--- config.mk ---
export PLATFORM = asap7
export DESIGN_NAME = bus_mux_reg
export DESIGN_NICKNAME = d
export VERILOG_FILES = /design/src/rtl/bus_pkg.sv /design/src/rtl/bus_arb_pick.sv /design/src/rtl/bus_mux_reg.sv
export SDC_FILE = /design/constraint.sdc
export NUM_CORES = 1
export LEC_CHECK = 0
export BUFFER_PORTS_ARGS = -buffer_cell BUFx2_ASAP7_75t_R
export CORE_AREA = 2 2 26.6 26.8
export CORNER = TC
export DETAILED_ROUTE_END_ITERATION = 6
export DIE_AREA = 0 0 28.6 28.8
export PLACE_DENSITY = 0.74
export SLEW_MARGIN = 20
export SYNTH_ARGS = -nofsm -noshare
export SYNTH_HDL_FRONTEND = slang
export SYNTH_HIERARCHICAL = 1
export SYNTH_MINIMUM_KEEP_SIZE = 0
export SYNTH_SLANG_ARGS = --single-unit
--- constraint.sdc ---
# times in ps, capacitances in fF
create_clock -name clk -period 1125 [get_ports clk]
set_input_delay 337.5 -clock clk [delete_from_list [all_inputs] [get_ports clk]]
set_output_delay 337.5 -clock clk [all_outputs]
set_load 1 [all_outputs]
--- src/rtl/bus_pkg.sv ---
// Shared constants and helpers for the registered CPU datapath bus (bus_mux_reg).
package bus_pkg;

  localparam int unsigned ARB_FIXED = 0;
  localparam int unsigned ARB_RR    = 1;
  localparam int unsigned MAX_SRC   = 256;

  // Index width for a set of n sources; never narrower than one bit.
  function automatic int unsigned idx_w(input int unsigned n);
    return (n > 1) ? $clog2(n) : 1;
  endfunction

  // True when more than one bit is set: clearing the lowest set bit leaves something.
  function automatic logic multi_hot(input logic [MAX_SRC-1:0] v);
    return (v & (v - MAX_SRC'(1))) != '0;
  endfunction

endpackage

--- src/rtl/bus_arb_pick.sv ---
// Combinational picker: first asserted request at or after i_start, wrapping at NUM_SRC-1.
module bus_arb_pick
  import bus_pkg::*;
#(
  parameter int unsigned NUM_SRC = 24,
  parameter int unsigned IDX_W   = idx_w(NUM_SRC)
) (
  input  logic [NUM_SRC-1:0] i_req,
  input  logic [IDX_W-1:0]   i_start,
  output logic [IDX_W-1:0]   o_grant_c,
  output logic               o_any_req_c
);

  always_comb begin
    o_grant_c   = '0;
    o_any_req_c = 1'b0;
    for (int unsigned k = 0; k < NUM_SRC; k++) begin
      int unsigned idx;
      idx = int'(i_start) + k;
      if (idx >= NUM_SRC) idx = idx - NUM_SRC;
      if (!o_any_req_c && i_req[IDX_W'(idx)]) begin
        o_grant_c   = IDX_W'(idx);
        o_any_req_c = 1'b1;
      end
    end
  end

endmodule

--- src/rtl/bus_mux_reg.sv ---
// Registered datapath bus: one-hot source select with fixed/round-robin arbitration,
// stall and sticky contention detection. Define BUS_CONTENTION_CNT_EN for contention_cnt.
module bus_mux_reg
  import bus_pkg::*;
#(
  parameter int unsigned WIDTH    = 32,
  parameter int unsigned NUM_SRC  = 24,
  parameter int unsigned ARB_MODE = ARB_FIXED,
  parameter int unsigned CNT_W    = 8,
  localparam int unsigned IDX_W   = idx_w(NUM_SRC)
) (
  input  logic                     clk,
  input  logic                     clr,
  input  logic [NUM_SRC*WIDTH-1:0] src_data,
  input  logic [NUM_SRC-1:0]       src_en,
  input  logic                     stall,
  input  logic                     clr_err,
  output logic [WIDTH-1:0]         bus_out,
  output logic                     bus_valid,
  output logic [IDX_W-1:0]         bus_src,
  output logic                     contention
`ifdef BUS_CONTENTION_CNT_EN
  ,output logic [CNT_W-1:0]        contention_cnt
`endif
);

  if (NUM_SRC < 2 || NUM_SRC > MAX_SRC || CNT_W < 1 || ARB_MODE > ARB_RR) begin : g_param_check
    $error("bus_mux_reg: illegal parameter combination");
  end

  logic [WIDTH-1:0] w_src_arr [NUM_SRC];
  logic [IDX_W-1:0] w_start;
  logic [IDX_W-1:0] w_grant;
  logic [IDX_W-1:0] w_next_ptr;
  logic             w_any;
  logic             w_multi;

  logic [WIDTH-1:0] r_bus_out;
  logic             r_bus_valid;
  logic [IDX_W-1:0] r_bus_src;
  logic [IDX_W-1:0] r_rr_ptr;
  logic             r_contention;

  for (genvar g = 0; g < NUM_SRC; g++) begin : g_unpack
    assign w_src_arr[g] = src_data[g*WIDTH +: WIDTH];
  end

  // Fixed priority is round-robin pinned to a start index of zero.
  assign w_start    = (ARB_MODE == ARB_RR) ? r_rr_ptr : '0;
  assign w_multi    = multi_hot(MAX_SRC'(src_en));
  assign w_next_ptr = (w_grant == IDX_W'(NUM_SRC - 1)) ? '0 : w_grant + IDX_W'(1);

  bus_arb_pick #(
    .NUM_SRC (NUM_SRC),
    .IDX_W   (IDX_W)
  ) u_pick (
    .i_req       (src_en),
    .i_start     (w_start),
    .o_grant_c   (w_grant),
    .o_any_req_c (w_any)
  );

  always_ff @(posedge clk or posedge clr) begin
    if (clr) begin
      r_bus_out    <= '0;
      r_bus_valid  <= 1'b0;
      r_bus_src    <= '0;
      r_rr_ptr     <= '0;
      r_contention <= 1'b0;
    end else if (!stall) begin
      if (w_any) begin
        r_bus_out   <= w_src_arr[w_grant];
        r_bus_src   <= w_grant;
        r_bus_valid <= 1'b1;
        if (ARB_MODE == ARB_RR) r_rr_ptr <= w_next_ptr;
      end else begin
        r_bus_valid <= 1'b0;
      end
      // A new contention event outranks a simultaneous clear.
      if (w_multi)      r_contention <= 1'b1;
      else if (clr_err) r_contention <= 1'b0;
    end
  end

`ifdef BUS_CONTENTION_CNT_EN
  logic [CNT_W-1:0] r_cnt;

  always_ff @(posedge clk or posedge clr) begin
    if (clr) begin
      r_cnt <= '0;
    end else if (!stall) begin
      if (w_multi)      r_cnt <= clr_err ? CNT_W'(1) : ((&r_cnt) ? r_cnt : r_cnt + CNT_W'(1));
      else if (clr_err) r_cnt <= '0;
    end
  end

  assign contention_cnt = r_cnt;
`endif

  assign bus_out    = r_bus_out;
  assign bus_valid  = r_bus_valid;
  assign bus_src    = r_bus_src;
  assign contention = r_contention;

endmodule

* Yosys cells after proc, flatten, opt, wreduce, memory -nomap -nowiden
Index checks and enable logic that the tools add are counted.
Storage, ports and cells: register bits 39, input port bits 796, output and inout port bits 39, logic and storage cells 112
Operators by class: $add $sub $neg 1, $lt $le $gt $ge 1, mux-type cells 53, bitwise operators 3, reductions and logical operators 50
Operator list (count):
- AND 24 x 256 -> 256 bit | 1
- nonzero test 256 bit | 1
- binary-select mux 32 bit (select 5 bit) | 1
- 2-to-1 mux 32 bit | 2
- 2-to-1 mux 5 bit | 8
- 2-to-1 mux 4 bit | 8
- 2-to-1 mux 1 bit | 28
- subtractor 24 x 1 -> 25 bit (second input constant) | 1
- logical AND 1 bit | 23
- logical NOT 1 bit | 23
- 2-to-1 mux 3 bit | 4
- greater-or-equal comparator 6 bit (second input constant) | 1
- inverter 5 -> 6 bit | 1
- 2-to-1 mux 2 bit | 2
- AND reduction 2 bit | 2
- nonzero test 2 bit | 1
- inverter 1 bit | 1

* Depth between registers and ports, before layout
Gate-level depths: netlist of run 1.
depth in word-level cells 74, depth in mapped cells 26, gate-level depth less buffers 18

* Hierarchy
Netlist of run 1, hierarchy kept.
Modules (own cells, without submodules):
- bus_mux_reg | instances 1, cells an instance 1680, area an instance 161.226 µm², sequential area each 14.784 µm²
- bus_arb_pick | instances 1, cells an instance 598, area an instance 61.834 µm², sequential area each 0.000 µm²

* Worst setup path before layout of run 1
No wires, ideal clock.
path type in2reg, from input port src_en[1], to register r_bus_out[24] (netlist: bus_out[24]), library setup time 28.0 ps, arrival time 939.3 ps, required time 1097.0 ps, path slack 157.7 ps, stages on the path 21, buffers on the path 4, cells stage by stage INVx1 OA211x2 OR3x1 NAND2x1 AOI221x1 AND5x2 AND3x2 BUFx3 AND2x2 OR3x1 OR4x1 AO222x2 OR2x2 BUFx3 BUFx2 BUFx2 OA211x2 AO21x1 OA21x2 OA21x2 AOI22x1
Between the ends: longest elaborated chain between the ends 72, elaborated cells between the ends (all ways) 96, those cells by class mux: 49; bitwise: 1; reduce/logical: 46
Ends and longest elaborated chain:
- start: declaration | RTL line bus_mux_reg.sv:15 | input logic [NUM_SRC-1:0] src_en,
- logical AND 1 bit (*) | RTL line bus_arb_pick.sv:21 | if (!o_any_req_c && i_req[IDX_W'(idx)]) begin
- 2-to-1 mux 1 bit (*) | RTL line bus_arb_pick.sv:21
- logical NOT 1 bit | RTL line bus_arb_pick.sv:21
- logical AND 1 bit | RTL line bus_arb_pick.sv:21
- 2-to-1 mux 1 bit | RTL line bus_arb_pick.sv:21
- logical NOT 1 bit | RTL line bus_arb_pick.sv:21
- logical AND 1 bit | RTL line bus_arb_pick.sv:21
- 2-to-1 mux 1 bit | RTL line bus_arb_pick.sv:21
- [56 not listed]
- 2-to-1 mux 1 bit | RTL line bus_arb_pick.sv:21
- logical NOT 1 bit | RTL line bus_arb_pick.sv:21
- logical AND 1 bit | RTL line bus_arb_pick.sv:21
- 2-to-1 mux 5 bit (*) | RTL line bus_arb_pick.sv:21
- net w_grant[1] | RTL line bus_mux_reg.sv:33 | logic [IDX_W-1:0] w_grant;
- inverter 5 -> 6 bit (not written as such) (*) | RTL line bus_mux_reg.sv:72 | r_bus_out <= w_src_arr[w_grant];
- binary-select mux 32 bit (select 5 bit) (*) | RTL line bus_mux_reg.sv:72
- 2-to-1 mux 32 bit (not written as such) (*) (2 in a row) | RTL line bus_mux_reg.sv:72
- end signal: assignment | RTL line bus_mux_reg.sv:72
- end: declaration | RTL line bus_mux_reg.sv:38 | logic [WIDTH-1:0] r_bus_out;
Mark *: on every way through the listed nets, which the timed path passes. The rest lies on a longest branch. The select of a mux whose other input is x is not followed. A chain may end at the register's enable or synchronous reset.

* Worst setup path after layout of run 1
from input port src_en[1], to register r_bus_out[15] (netlist: bus_out[15])
Between the ends: longest elaborated chain between the ends 72, elaborated cells between the ends (all ways) 96, those cells by class mux: 49; bitwise: 1; reduce/logical: 46
Ends and longest elaborated chain (RTL line):
- logical AND 1 bit (*) | bus_arb_pick.sv:21
- 2-to-1 mux 1 bit | bus_arb_pick.sv:21
- logical NOT 1 bit | bus_arb_pick.sv:21
- logical AND 1 bit | bus_arb_pick.sv:21
- 2-to-1 mux 1 bit | bus_arb_pick.sv:21
- logical NOT 1 bit | bus_arb_pick.sv:21
- logical AND 1 bit | bus_arb_pick.sv:21
- 2-to-1 mux 1 bit | bus_arb_pick.sv:21
- [56 not listed]
- 2-to-1 mux 1 bit | bus_arb_pick.sv:21
- logical NOT 1 bit | bus_arb_pick.sv:21
- logical AND 1 bit | bus_arb_pick.sv:21
- 2-to-1 mux 5 bit (*) | bus_arb_pick.sv:21
- net w_grant[0] | bus_mux_reg.sv:33
- inverter 5 -> 6 bit (not written as such) (*) | bus_mux_reg.sv:72
- binary-select mux 32 bit (select 5 bit) (*) | bus_mux_reg.sv:72
- 2-to-1 mux 32 bit (not written as such) (*) (2 in a row) | bus_mux_reg.sv:72
Marked as above.

==> summary.txt, run 1 <==
Status
  • Status: complete, no violations

Setup path
  • Reg2reg start: contention
  • Crit path launch type: primary input
  • CP arrival: 1101 ps
  • Crit path required time: approximately 1200 ps
  • CP peak stage delay: 99 ps
  • Crit Path Class: primary input to register
  • Max FO, Critical Path: 122
  • CP max stage cell: OA211x2
  • Critical R2R Capture: contention
  • Reg2reg path depth: 5
  • Flop2flop setup slack: ~910 ps
  • CP endpoint kind: register
  • Crit path buf inv count: 3
  • Setup crit start: src_en[1]
  • Top delay family on crit path: simple AND/OR/NAND/NOR gates
  • Worst path most repeated cell: OR3x1
  • Crit-path cells: BUFx2 > INVx1 > OA211x2 > OR3x1 > NAND2x1 > AOI221x1 > AND5x2 > AND3x2 > AND2x2 > OR3x1 > OR4x1 > OR4x1 > AND2x2 > BUFx24 > OA211x2 > OR3x1 > NAND2x1 > AO222x2

Finish
  • Fin area: 282.3 µm²
  • Nets: roughly 3800
  • Layout cell share with drive strength beyond 1: 54.05%
  • Utilization after layout: a little under half
  • # diodes: 0
  • Area Overhead vs Synth: 26.54%
  • Fin cells: 3181
  • FILL cells: roughly 3400

Place
  • Gp weighted congestion: 0.6432
  • I/O Buffers: 834
  • Dpl cells: 3173
  • Placed wire-length estimate: 10.00 mm
  • Dpl cell area: 281.1 µm²
  • DP Worst Slack: 60.73 ps

Power
  • Max VDD drop: roughly 0.0014 V
  • Total power: roughly 0.8 mW
  • Leakage: 230.6 nW
  • PD cells: 2912 nW/µm²

Clocking
  • H-tree Lvls: 2
  • Total setup buffers inserted after CTS: 0
  • CTS tree: done
  • Worst-path clk slew: 19 ps
  • TritonCTS buffer count: 5
  • Clock Latency Late Sink: 52 ps
  • CTS Hold Bufs: 0
  • Clk sinks: 39
  • Post-CTS sizing: 0
  • Root buffer cell: BUFx8
  • Clk buf depth: 2

Drt
  • Via density: roughly 8.4
  • Post-DRT Antenna Nets: 0
  • Routed len/inst: 3.734 µm
  • # DRC: 0
  • Iteration-0 DRC Markers: 977
  • WL M4: 2.528 mm
  • Vias: 26780
  • DR WL M3: 4.792 mm
  • Post-detailed-routing wire length: roughly 12 mm
  • WL M2: roughly 3.4 mm
  • Number of detailed-route iterations in the first pass: 6

Die
  • Boundary pin count: 835
  • Initial core utilization: 37.03%
  • Die X: 28.60 µm
  • Std cell rows: 91
  • Chip height: approximately 29 µm
  • Core area: 602.4 µm²
  • DIE AREA: 823.7 µm²

Hold path
  • Hold WC Path Type: register to register
  • Hold Crit Depth: 1
  • Worst Hold End: bus_src[4]
  • Min-delay src: bus_src[4]

Timing
  • Max Transition Viols Final: 0
  • Max Clock Freq: roughly 0.94 GHz
  • Setup_tns: 0 ps
  • Final setup viols: 0
  • Final Skew: 0 ps
  • Tcrit/Tclk final: 94.75%
  • Setup WS post-layout: 59.09 ps
  • Hold_ws: around 60 ps
  • Rel. slew slack: a little under a fifth
  • Final hold vios: 0
  • Post-layout min period: 1066 ps
  • RSZ-0062 raised after global routing: no
  • Least-Margin Pin Slew: 260.1 ps

Global routing
  • Largest net degree at the start of global routing: 123
  • Total track usage: 16.23%
  • Global-route wire length before repair: 15.85 mm
  • GRT Residual Overflow: 0
  • Vias in the first global route: 22140

Yosys
  • Avg Cell Area, Syn: just under 0.1 µm²
  • Top post-synthesis cells by area: OA211x2 16%, AO21x1 11%, NAND2x1 11%, AND2x2 8.4%, DFFASRHQNx1 6.6%
  • Largest area contributor in the netlist: OA211x2
  • #FFs+latches synth: 39
  • Yosys cell types: 48
  • Synth top area share: 15.84%
  • Sequential area share after synthesis: 6.628%
  • Synth async-reset ratio: 100.0%
  • Synth Cell Area: around 220 µm²
  • Synth Warn #: 33
  • Post-Syn Instances: 2278
  • Most used DFF post-synth: DFFASRHQNx1

Flow run
  • Maxcap violations: 0
-- sequential cells by signal, indices dropped and copies added (netlist names) --
| register | count |
|---|---|
| bus_out | 32 |
| bus_src | 5 |
| bus_valid | 1 |
| contention | 1 |
-- synthesized netlist by cell type (all sizes together) (3+ instances only) --
master	instances
OA211	303
INV	289
AO21	279
NAND2	276
AND2	214
BUF	206
OR3	136
OR2	82
OA21	60
OAI21	53
AND3	41
DFFASRHQN	39
AO221	32
AO222	29
AOI211	24
NOR2	24
AND4	22
AOI21	19
OR4	19
OA22	18
AOI22	17
AO22	16
AO32	12
XNOR2	12
OAI22	11
AND5	10
AOI221	7
OR5	6
AO211	4
NOR3	4
OA31	3
-- cells by family (layout without fill, tap and decap cells) --
family / after synthesis / in the layout / synth area share, %
adders and majority gates: 1 / 1 / 0.05883
buffers and inverters: 495 / 1168 / 12.77
xor gates and xnor gates: 13 / 13 / 0.9412
DFF: 39 / 39 / 6.628
AOI/OAI and AO/OA: 892 / 892 / 45.91
and+or+nand+nor: 836 / 836 / 33.66
other: 2 / 50 / 0.03922
-- metal layers --
metal  GRT usage, %  up-vias
M3            28.32     2991
M6           0.1176        6
M4            12.80      592
M7                0        -
M5            8.851       16
M2            30.74    13640
M1                -     9526
-- placed cells by master, fill, tap and decap left out, types with 11 or more instances in the layout --
master       instances
AND2x2             213
AND3x1              39
AND4x1              22
AO21x1             278
AO221x1             32
AO222x2             29
AO22x1              16
AO32x1              12
AOI211x1            24
AOI21x1             19
AOI22x1             17
BUFx2              834
BUFx3               19
BUFx6f              13
DFFASRHQNx1         39
INVx1              283
NAND2x1            276
NOR2x1              24
OA211x2            303
OA21x2              60
OA22x2              18
OAI21x1             53
OAI22x1             11
OR2x2               82
OR3x1              136
OR4x1               19
TIEHIx1             39
TIELOx1             11
XNOR2x2             11
-- final cells by class --
class,count,area [µm²],share of cell area [%]
well taps,182,5.307,1.880
tie cells,50,2.187,0.7748
multi-input cells,1742,179.7,63.67
clock inverters,3,0.2916,0.1033
flip-flops and latches,39,14.78,5.238
repair buffers,871,66.31,23.49
inverters,289,12.80,4.535
clock buffers,5,0.8748,0.3099
-- power by group --
part | internal (mW) | switching, mW | leakage [nW]
Combinational | 0.355 | 0.358 | 222
Clock | 0.0167 | 0.0190 | 1.55
Sequential | 0.0650 | 0.00715 | 6.82
Total | 0.437 | 0.385 | 231
-- worst max path at each step --
stage                  end  slack [ps]  depth (start not counted)
5_1_grt        bus_out[15]          61                         18
4_1_cts        bus_out[11]         122                         20
6_report       bus_out[15]          59                         18
3_5_place_dp   bus_out[11]          61                         20
3_3_place_gp   bus_out[15]          66                         18
2_1_floorplan  bus_out[24]         158                         21
No activity file was read; power rests on OpenSTA's default activity.
==> inputs of run 2 (changes only) <==
CORE_AREA = 2 2 26.4 26.6   (was 2 2 26.6 26.8)
DIE_AREA = 0 0 28.4 28.6   (was 0 0 28.6 28.8)
PLACE_DENSITY = 0.75   (was 0.74)
clock period = 1312 ps   (was 1125 ps; I/O delays follow)
==> run 2 against run 1 <==
Effect of this change:
- sequential power down 15%
- total power down 14%
- cell count down 0.38%
- clock skew unchanged
- core utilization up 0.75 points
- die area down 1.4%
- critical path depth unchanged
- global-route usage up 0.65 points
- routed wire length up 3.1%
- non-clock buffer count down 10
- via count up 1.4%
- final area down 0.39%
==> summary.txt, run 2 (same netlist as run 1, synthesis figures left out) <==
Power
  • NetSw: 0.3316 mW (-14%)
  • Sw frac: 47.12% (+0.32 points)
  • Flop pwr share: 8.7% (about the same)
  • Logic gate share of total power: 86.8% (about the same)
  • PD cells: 2503 nW/µm² (-14%)
  • Total power: 0.7038 mW (-14%)
  • Max VDD drop: 0.001171 V (-14%)
  • Pint: 0.3720 mW (-15%)
  • Leakage: 229.1 nW (-0.62%)
  • Clock power share: 4.5% (about the same)

Flow run
  • Maxcap violations: 0 (unchanged)

Clocking
  • Root buffer cell: BUFx8
  • CTS Hold Bufs: 0 (unchanged)
  • Clock Latency Late Sink: 54 ps (+2 ps)
  • Total setup buffers inserted after CTS: 0 (unchanged)
  • Clk sinks: 39 (unchanged)
  • CTS tree: done
  • H-tree Lvls: 2 (unchanged)
  • Post-CTS sizing: 0 (unchanged)
  • Worst-path clk slew: 19 ps (about the same)
  • Clk buf depth: 2 (unchanged)
  • TritonCTS buffer count: 5 (unchanged)

Timing
  • Tcrit/Tclk final: approximately 89%
  • RSZ-0062 raised after global routing: no
  • Final Skew: 0 ps (unchanged)
  • Final setup viols: 0 (unchanged)
  • Hold_ws: 57.19 ps (-1.512 ps)
  • Least-Margin Pin Slew: 242.3 ps (-17.84 ps)
  • Max Clock Freq: 0.8567 GHz
  • Setup_tns: 0 ps (unchanged)
  • Rel. slew slack: 24.29% (+5.6 points)
  • Max Transition Viols Final: 0 (unchanged)
  • Final hold vios: 0 (unchanged)
  • Post-layout min period: approximately 1200 ps
  • Setup WS post-layout: 144.7 ps (+85.60 ps)

Place
  • Gp weighted congestion: 0.6904 (+7.3%)
  • Placed wire-length estimate: 10.34 mm (+3.4%)
  • DP Worst Slack: 128.6 ps (+67.91 ps)
  • I/O Buffers: 834 (unchanged)
  • Dpl cells: 3157 (-0.50%)
  • Dpl cell area: 278.2 µm² (-1.0%)

Drt
  • WL M2: 3.188 mm (-5.1%)
  • # DRC: 0 (unchanged)
  • Via density: 8.565 (+1.8%)
  • Number of detailed-route iterations in the first pass: 5 (-1)
  • DR WL M3: 4.832 mm (+0.83%)
  • WL M4: 2.827 mm (+12%)
  • Post-DRT Antenna Nets: 0 (unchanged)
  • Iteration-0 DRC Markers: 915 (-6.3%)
  • Routed len/inst: 3.867 µm (+3.5%)
  • Post-detailed-routing wire length: 12.25 mm (+3.1%)
  • Vias: 27140 (+1.4%)

Setup path
  • Crit-path cells: BUFx2 > INVx1 > OA211x2 > OR3x1 > NAND2x1 > AOI221x1 > AND5x2 > AND3x2 > AND4x1 > OR3x1 > OR4x1 > OR4x1 > AND2x2 > BUFx6f > OA211x2 > OR3x1 > NAND2x1 > AO222x2
  • Flop2flop setup slack: 1093 ps (+180 ps)
  • CP arrival: 1202 ps (+101 ps)
  • Worst path most repeated cell: OR3x1
  • Crit path required time: 1347 ps (+187 ps)
  • CP peak stage delay: 92 ps (-6 ps)
  • Crit path launch type: primary input
  • CP max stage cell: OA211x2
  • Crit Path Class: primary input to register
  • CP endpoint kind: register
  • Max FO, Critical Path: 106 (-13%)

Die
  • Die X: 28.40 µm (-0.70%)
  • Chip height: 28.60 µm (-0.69%)
  • DIE AREA: 812.2 µm² (-1.4%)
  • Std cell rows: 90 (-1.1%)
  • Core area: 590.5 µm² (-2.0%)
  • Boundary pin count: 835 (unchanged)
  • Initial core utilization: 37.78% (+0.74 points)

Hold path
  • Hold WC Path Type: register to register

Finish
  • Max FFs per register: 32 (unchanged)
  • # diodes: 0 (unchanged)
  • Fin cells: 3169 (-0.38%)
  • Nets: 3784 (-0.26%)
  • Fin area: 281.2 µm² (-0.39%)
  • Layout cell share with drive strength beyond 1: 53.90% (-0.15 points)
  • Area Overhead vs Synth: 26.05%
  • Commonest non-fill, non-tap cell in the layout: BUFx2
  • Utilization after layout: 47.61% (+0.75 points)
  • Most frequent cells in the layout: 834 x BUFx2, 303 x OA211x2, 283 x INVx1, 278 x AO21x1, 276 x NAND2x1

Global routing
  • Vias in the first global route: 22390 (+1.2%)
  • Largest net degree at the start of global routing: 146 (+19%)
  • GRT Residual Overflow: 0 (unchanged)
  • Global-route wire length before repair: 16.11 mm (+1.6%)
  • Total track usage: 16.88% (+0.65 points)

Status
  • Status: complete, no violations
-- run 2: worst paths after layout --
| path | start | to | cells after the start |
|---|---|---|---|
| min | bus_out[25] | bus_out[25] | 1 |
| max reg2reg | contention | contention | 5 |
| max in group asynchronous | clr | bus_out[28] | 2 |
| min in group asynchronous | clr | bus_out[19] | 2 |
| min reg2reg | bus_out[25] | bus_out[25] | 1 |
| max | src_en[1] | bus_out[23] | 18 |
-- run 2: layout make-up --
type,instances,area (µm²)
Clock buffer,5,0.8748
Fill cell,3433,309.3
Timing Repair Buffer,861,65.26
Inverter,289,12.80
Clock inverter,3,0.2916
Sequential cell,39,14.78
Tie cell,50,2.187
Multi-Input combinational cell,1742,179.7
Tap cell,180,5.249
-- run 2: power by group through the flow --
stage / Sequential [mW] / Clock (mW) / Combinational (mW)
after floorplan: 0.0617 / 0 / 0.474
after global placement: 0.0623 / 0 / 0.588
after detailed placement: 0.0624 / 0 / 0.590
after CTS: 0.0615 / 0.0314 / 0.591
after global routing: 0.0622 / 0.0328 / 0.627
final: 0.0615 / 0.0317 / 0.611
-- run 2: routing by layer --
metal  track usage [%]  share of wire [%]  up-vias
M3               28.76                 39     3308
M1                   -                  -     9507
M4               13.88                 23      718
M2               30.89                 26    13560
M7              0.1088              0.082        -
M6              0.4469               0.30       10
M5               10.62                 11       38
-- run 2: worst max-delay path, delay by kind of cell --
family | cells | cell delay [ps]
AOI/OAI and AO/OA | 4 | 198
buffers and inverters | 3 | 91
and+or+nand+nor | 11 | 450
